--- config.mk ---
export PLATFORM = ihp-sg13g2
export DESIGN_NAME = alu_seq_ctrl
export DESIGN_NICKNAME = d
export VERILOG_FILES = /design/src/rtl/alu_seq_ctrl.sv
export SDC_FILE = /design/constraint.sdc
export NUM_CORES = 1
export LEC_CHECK = 0
export BUFFER_PORTS_ARGS = -buffer_cell sg13g2_buf_2
export CAP_MARGIN = 20
export CORE_MARGIN = 24
export CORE_UTILIZATION = 54
export CTS_CLUSTER_DIAMETER = 30
export DETAILED_ROUTE_END_ITERATION = 12
export PLACE_DENSITY = 0.77
export SLEW_MARGIN = 0
export SYNTH_ARGS = -nofsm -noshare
export SYNTH_HDL_FRONTEND = slang
export SYNTH_SLANG_ARGS = --single-unit
--- constraint.sdc ---
create_clock -name i_clk -period 2.5 [get_ports i_clk]
set_clock_uncertainty 0.15 [all_clocks]
set_input_delay 0.375 -clock i_clk [delete_from_list [all_inputs] [get_ports i_clk]]
set_output_delay 0.375 -clock i_clk [all_outputs]
set_load 0.03 [all_outputs]
--- src/rtl/alu_seq_ctrl.sv ---
// alu_seq_ctrl: single-button sequencer that owns the board ALU operand, opcode and result
// registers. Three debounced presses of enter load A, B and the opcode. The block then spends
// one settle cycle in EXEC, captures the ALU result and holds it in SHOW until the next enter
// press. A cancel press abandons a partly entered sequence.
//
// Ports:
//   i_clk, i_reset    clock and synchronous active-high reset
//   i_switch          operand/opcode value from the board switches
//   i_btn_enter       raw asynchronous enter button (active-high)
//   i_btn_cancel      raw asynchronous cancel button (active-high)
//   i_alu_result      combinational result from the ALU
//   o_a, o_b          registered operands driven to the ALU
//   o_opcode          registered opcode driven to the ALU
//   o_result          captured ALU result for the LEDs
//   o_result_valid    high while in SHOW
//   o_state           current sequencer state for the LEDs
module alu_seq_ctrl #(
  parameter int unsigned NB_DATA         = 8,
  parameter int unsigned NB_OPCODE       = 6,
  parameter int unsigned DEBOUNCE_CYCLES = 1000000,
  parameter int unsigned NB_DBCNT        = 20
) (
  input  logic                 i_clk,
  input  logic                 i_reset,
  input  logic [NB_DATA-1:0]   i_switch,
  input  logic                 i_btn_enter,
  input  logic                 i_btn_cancel,
  input  logic [NB_DATA-1:0]   i_alu_result,
  output logic [NB_DATA-1:0]   o_a,
  output logic [NB_DATA-1:0]   o_b,
  output logic [NB_OPCODE-1:0] o_opcode,
  output logic [NB_DATA-1:0]   o_result,
  output logic                 o_result_valid,
  output logic [2:0]           o_state
);

  typedef enum logic [2:0] {
    StLoadA  = 3'd0,
    StLoadB  = 3'd1,
    StLoadOp = 3'd2,
    StExec   = 3'd3,
    StShow   = 3'd4
  } state_e;

  // Button index 0 is enter, index 1 is cancel; both get identical conditioning.
  localparam int unsigned NumBtn = 2;
  localparam logic [NB_DBCNT-1:0] CntLast = NB_DBCNT'(DEBOUNCE_CYCLES - 1);
  localparam logic [NB_DBCNT-1:0] CntOne  = NB_DBCNT'(1);

  logic [NumBtn-1:0] btn_raw;

  logic [NumBtn-1:0]               meta_q;
  logic [NumBtn-1:0]               sync_q;
  logic [NumBtn-1:0]               level_q, level_d;
  logic [NumBtn-1:0]               level_dly_q;
  logic [NumBtn-1:0]               pulse_q;
  logic [NumBtn-1:0]               block_q, block_d;
  logic [NumBtn-1:0]               hold_meta_q;
  logic [NumBtn-1:0][NB_DBCNT-1:0] cnt_q, cnt_d;
  logic [1:0]                      vld_q;

  logic enter_pulse;
  logic cancel_pulse;

  state_e state_q, state_d;

  logic load_a;
  logic load_b;
  logic load_op;
  logic capture;

  logic [NB_DATA-1:0]   a_q;
  logic [NB_DATA-1:0]   b_q;
  logic [NB_OPCODE-1:0] opcode_q;
  logic [NB_DATA-1:0]   result_q;

  assign btn_raw = {i_btn_cancel, i_btn_enter};

  // ---------------------------------------------------------------------------
  // Button conditioning
  // ---------------------------------------------------------------------------

  // Samples the raw buttons even while reset is asserted, so that a button held across reset
  // can be recognised. It needs no reset: its value is only consumed during reset, by which
  // time it holds a real sample.
  always_ff @(posedge i_clk) begin
    hold_meta_q <= btn_raw;
  end

  always_comb begin
    level_d = level_q;
    block_d = block_q;
    cnt_d   = cnt_q;
    for (int i = 0; i < NumBtn; i++) begin
      if (block_q[i]) begin
        // The button was held through reset. The level stays low, and the counter instead
        // measures a stable release. Samples taken before the synchroniser has refilled after
        // reset are not trusted.
        if (!vld_q[1] || sync_q[i]) begin
          cnt_d[i] = '0;
        end else if (cnt_q[i] == CntLast) begin
          block_d[i] = 1'b0;
          cnt_d[i]   = '0;
        end else begin
          cnt_d[i] = cnt_q[i] + CntOne;
        end
      end else if (sync_q[i] == level_q[i]) begin
        cnt_d[i] = '0;
      end else if (cnt_q[i] == CntLast) begin
        level_d[i] = ~level_q[i];
        cnt_d[i]   = '0;
      end else begin
        cnt_d[i] = cnt_q[i] + CntOne;
      end
    end
  end

  always_ff @(posedge i_clk) begin
    if (i_reset) begin
      meta_q      <= '0;
      sync_q      <= '0;
      level_q     <= '0;
      level_dly_q <= '0;
      pulse_q     <= '0;
      cnt_q       <= '0;
      vld_q       <= '0;
      block_q     <= hold_meta_q;
    end else begin
      meta_q      <= btn_raw;
      sync_q      <= meta_q;
      level_q     <= level_d;
      level_dly_q <= level_q;
      pulse_q     <= level_q & ~level_dly_q;
      cnt_q       <= cnt_d;
      vld_q       <= {vld_q[0], 1'b1};
      block_q     <= block_d;
    end
  end

  assign enter_pulse  = pulse_q[0];
  assign cancel_pulse = pulse_q[1];

  // ---------------------------------------------------------------------------
  // Sequencer FSM
  // ---------------------------------------------------------------------------

  always_ff @(posedge i_clk) begin
    if (i_reset) begin
      state_q <= StLoadA;
    end else begin
      state_q <= state_d;
    end
  end

  // Cancel takes priority wherever it is honoured. In LOAD_A it is ignored, and EXEC always
  // completes.
  always_comb begin
    state_d = state_q;
    case (state_q)
      StLoadA: begin
        if (enter_pulse) state_d = StLoadB;
      end
      StLoadB: begin
        if (cancel_pulse)     state_d = StLoadA;
        else if (enter_pulse) state_d = StLoadOp;
      end
      StLoadOp: begin
        if (cancel_pulse)     state_d = StLoadA;
        else if (enter_pulse) state_d = StExec;
      end
      StExec: state_d = StShow;
      StShow: begin
        if (cancel_pulse || enter_pulse) state_d = StLoadA;
      end
      default: state_d = StLoadA;
    endcase
  end

  always_comb begin
    load_a  = 1'b0;
    load_b  = 1'b0;
    load_op = 1'b0;
    capture = 1'b0;
    case (state_q)
      StLoadA:  load_a  = enter_pulse;
      StLoadB:  load_b  = enter_pulse & ~cancel_pulse;
      StLoadOp: load_op = enter_pulse & ~cancel_pulse;
      StExec:   capture = 1'b1;
      default:  ;
    endcase
  end

  // ---------------------------------------------------------------------------
  // Operand, opcode and result registers
  // ---------------------------------------------------------------------------

  always_ff @(posedge i_clk) begin
    if (i_reset) begin
      a_q      <= '0;
      b_q      <= '0;
      opcode_q <= '0;
      result_q <= '0;
    end else begin
      if (load_a)  a_q      <= i_switch;
      if (load_b)  b_q      <= i_switch;
      if (load_op) opcode_q <= i_switch[NB_OPCODE-1:0];
      // The ALU sees only the registered operands, so the result is independent of the switches.
      if (capture) result_q <= i_alu_result;
    end
  end

  assign o_a            = a_q;
  assign o_b            = b_q;
  assign o_opcode       = opcode_q;
  assign o_result       = result_q;
  assign o_result_valid = (state_q == StShow);
  assign o_state        = state_q;

endmodule

==> metrics.md <==
| Metric | Value |
|---|---|
| PwrDens | `slightly above 300 mW/mm^2` |
| DP HPWL | `about 9400 microns` |
| Largest family of logic cells by synthesized area | `simple AND/OR/NAND/NOR gates` |
| Failing checks | `max-fanout violations` |
| Max-fanout violation count | `1` |
| CP Class | `reg2reg` |
| Status | `complete, but fails checks` |
| Area leader, netlist | `dfrbpq_1` |
| Critical Path RT | `between 2000 and 3000 ps` |
| Syn-to-layout area delta | `20.41%` |
| First-pass GRT wire length | `20,310 microns` |
| Top cells by area, synth | `dfrbpq_1, nand2_1, a21oi_1, nor2_1, xor2_1` |
| Nets | `between 600 and 700` |
| Count leader, synth | `dfrbpq_1` |
| Clock Tree Root | `buf_4` |
| Setup ws final | `between 900 and 1000 ps` |
| TNS Setup | `0 ps` |
| Period utilisation layout | `between 60% and 70%` |
| Antenna cell count | `0` |
| Compound-cell area share of the yosys netlist | `between 8 and 9%` |
| DRC | `0` |
| DP Cell Count | `roughly 570` |
| GR Util All Layers | `6.179%` |
| Core area | `between 0.01 and 0.015 sq mm` |
| Mux share of post-synthesis cell area | `less than 1%` |
| Post-synthesis sequential area ratio | `between 50 and 60%` |
| Sinks on Clock Net | `89` |
| Routed Antenna Nets | `0` |
| RD Place Congestion | `about 0.54` |
| Yosys Warn Count | `1` |
| Top post-synthesis cells by count | `dfrbpq_1, nand2_1, a21oi_1` |
| Worst-Skew Late Latency | `roughly 340 ps` |
| Die Ht | `about 170 microns` |
| Sequential Area | `0.004360 sq mm` |
| Number of tapcells | `0` |
| IO buf count | `53` |
| Mean Syn Cell Area | `17.64 sq um` |
| Clk slew on worst S/H paths | `about 30 ps` |
| FF+latch count, synth | `89` |
| Slew Limit Headroom | `77.59%` |
| Area share of and/or/nand/nor cells after synthesis | `25.86%` |
| Vias per cell | `~5.5` |
| First-pass DRT Iterations | `4` |
| Initial Util | `a little under three fifths` |
| Rows | `30` |
| Vias after detailed routing | `3,294` |
| Post-synth cell types | `30` |
| Synth top area share | `a little under three fifths` |
| WHS | `44.96 ps` |
| I/O pin count | `54` |
| Register-to-register setup slack | `960 ps` |
| Routed len/inst | `roughly 20 microns` |
| Worst-path fanout max | `7` |
| Tot Pwr | `around 2800 uW` |
| Worst Setup SP | `cnt_q[20]$_SDFF_PP0_` |
| Vias in the first global route | `approximately 3,400` |
| Setup crit end kind | `register` |
| Max-cap viol count | `0` |
| CP startpoint kind | `register` |
| Multi-input gate area | `roughly 0.0030 sq mm` |
| Initial antenna violation count | `0` |
| Mapped Area | `between 0.007 and 0.008 sq mm` |
| Worst-case reg-to-reg path depth | `4` |
| Die X | `approximately 170 microns` |
| # resized after CTS | `0` |
| Final WL | `roughly 12,000 microns` |
| Min-Delay Path Class | `in2reg` |
| RSZ-0062 raised after global routing | `false` |
| Tmin final | `between 1500 and 2000 ps` |
| CTS buffer count | `17` |
| Share of cells above drive strength 1 | `between 10% and 20%` |
| Final hold vios | `0` |
| Most used DFF post-synth | `dfrbpq_1` |
| XOR/XNOR Fraction of Synth Area | `around 4.6%` |
| Setup violations, final | `0` |
| Largest net degree at the start of global routing | `17` |
| Crit Reg-Reg Endpoint | `cnt_q[37]$_SDFF_PP0_` |
| Cells after synthesis | `430` |
| CP Data Arrival Time | `between 1500 and 2000 ps` |
| Achievable Freq | `648.1 MHz` |
| Fin cells | `a little under 600` |
| Crit path capture | `cnt_q[37]$_SDFF_PP0_` |
| Detailed Route Iter0 Violations | `between 200 and 250` |
| Worst R2R Start | `cnt_q[20]$_SDFF_PP0_` |
| Peak supply drop | `0.009478 V` |
| CTS tree | `done` |
| Max Buffers Root-to-Sink | `2` |
| Final Max Slew Viols | `0` |
| GRT overflow | `0` |
| Die ar. | `roughly 0.028 sq mm` |
| Place WS | `998.4 ps` |
| FILL cells | `640` |
| CTS H-Tree Depth | `4` |
| Measured slew at the worst slew-check pin | `561.8 ps` |
| Leakage | `between 0.3 and 0.4 uW` |
## stage by stage
step                      instance area (sq um)  util, %
after global placement                     8669    64.74
after floorplan                            8223        -
after detailed placement                   8669    64.74
final                                      9132    68.20
after CTS                                  9132    68.20
after global routing                       9132    68.20
## how the worst min path moves through the flow
stage,from,endpoint,slack [ps],cells past startpoint
after global placement,level_dly_q[1]$_SDFF_PP0_,pulse_q[1]$_SDFF_PP0_,70,1
after global routing,i_reset,o_a[7]$_SDFFE_PP0P_,20,2
after CTS,i_reset,o_a[5]$_SDFFE_PP0P_,30,2
final,i_reset,o_a[5]$_SDFFE_PP0P_,40,2
after detailed placement,level_dly_q[1]$_SDFF_PP0_,pulse_q[1]$_SDFF_PP0_,70,1
after floorplan,level_dly_q[0]$_SDFF_PP0_,pulse_q[0]$_SDFF_PP0_,60,1
## sequential cells by signal, indices dropped and copies added (netlist names), 3 cells and up
name      count
cnt_q        40
o_a           8
o_b           8
o_opcode      6
o_result      8
o_state       3
## repair_timing
item	in CTS	in global routing
endpoints found under the hold margin	2	0
setup buffers	0	0
hold buffers	2	0
## placed cells by master, fill, tap and decap left out, drive strengths merged, types with 2 or more instances in the layout
master       instances
dfrbpq              89
tiehi               89
buf                 86
nand2               68
a21oi               40
nor2                33
inv                 17
nand2b              17
nand4               16
o21ai               16
nand3               16
xor2                15
nor3                14
nor4                14
nor2b               12
xnor2                9
and2                 8
a221oi               8
or3                  7
nand3b               5
and4                 4
and3                 3
mux2                 3
dlygate4sd3          2
## report_power, final
part	internal, uW	switching [uW]
registers	1930	4.80
clock network	491	348
logic	16.6	35.0
total	2440	388
## layout make-up
class	count	area share, %
inverter	10	0.5961
sequential	89	47.74
clock buffer	17	4.292
tie	89	7.073
multi-input combinational	312	32.98
clock inverter	7	0.4172
timing repair buffer	71	6.894
## critical path, cell delays in order (launching register included)
cell and delay [ps]:
dfrbpq_1 240, nand4_1 320, nor4_1 350, mux2_1 230, nor4_1 120
## cells by family after synthesis
kind of cell | count (synthesis)
AND/OR/NAND/NOR | 219
multiplexers | 3
XOR/XNOR | 24
AO/OA/AOI/OAI | 66
other | 1
flip-flops | 89
buffers and inverters | 28
## metal layers
layer	share of wire, %	wire length, microns	vias to the layer above	GRT usage, %
Metal2	52	6190	1455	15.09
Metal5	0	0	-	0
Metal4	1.5	183	0	0.01596
Metal3	47	5574	40	10.14
Metal1	-	-	1799	-
No activity file was read; power rests on OpenSTA's default activity.
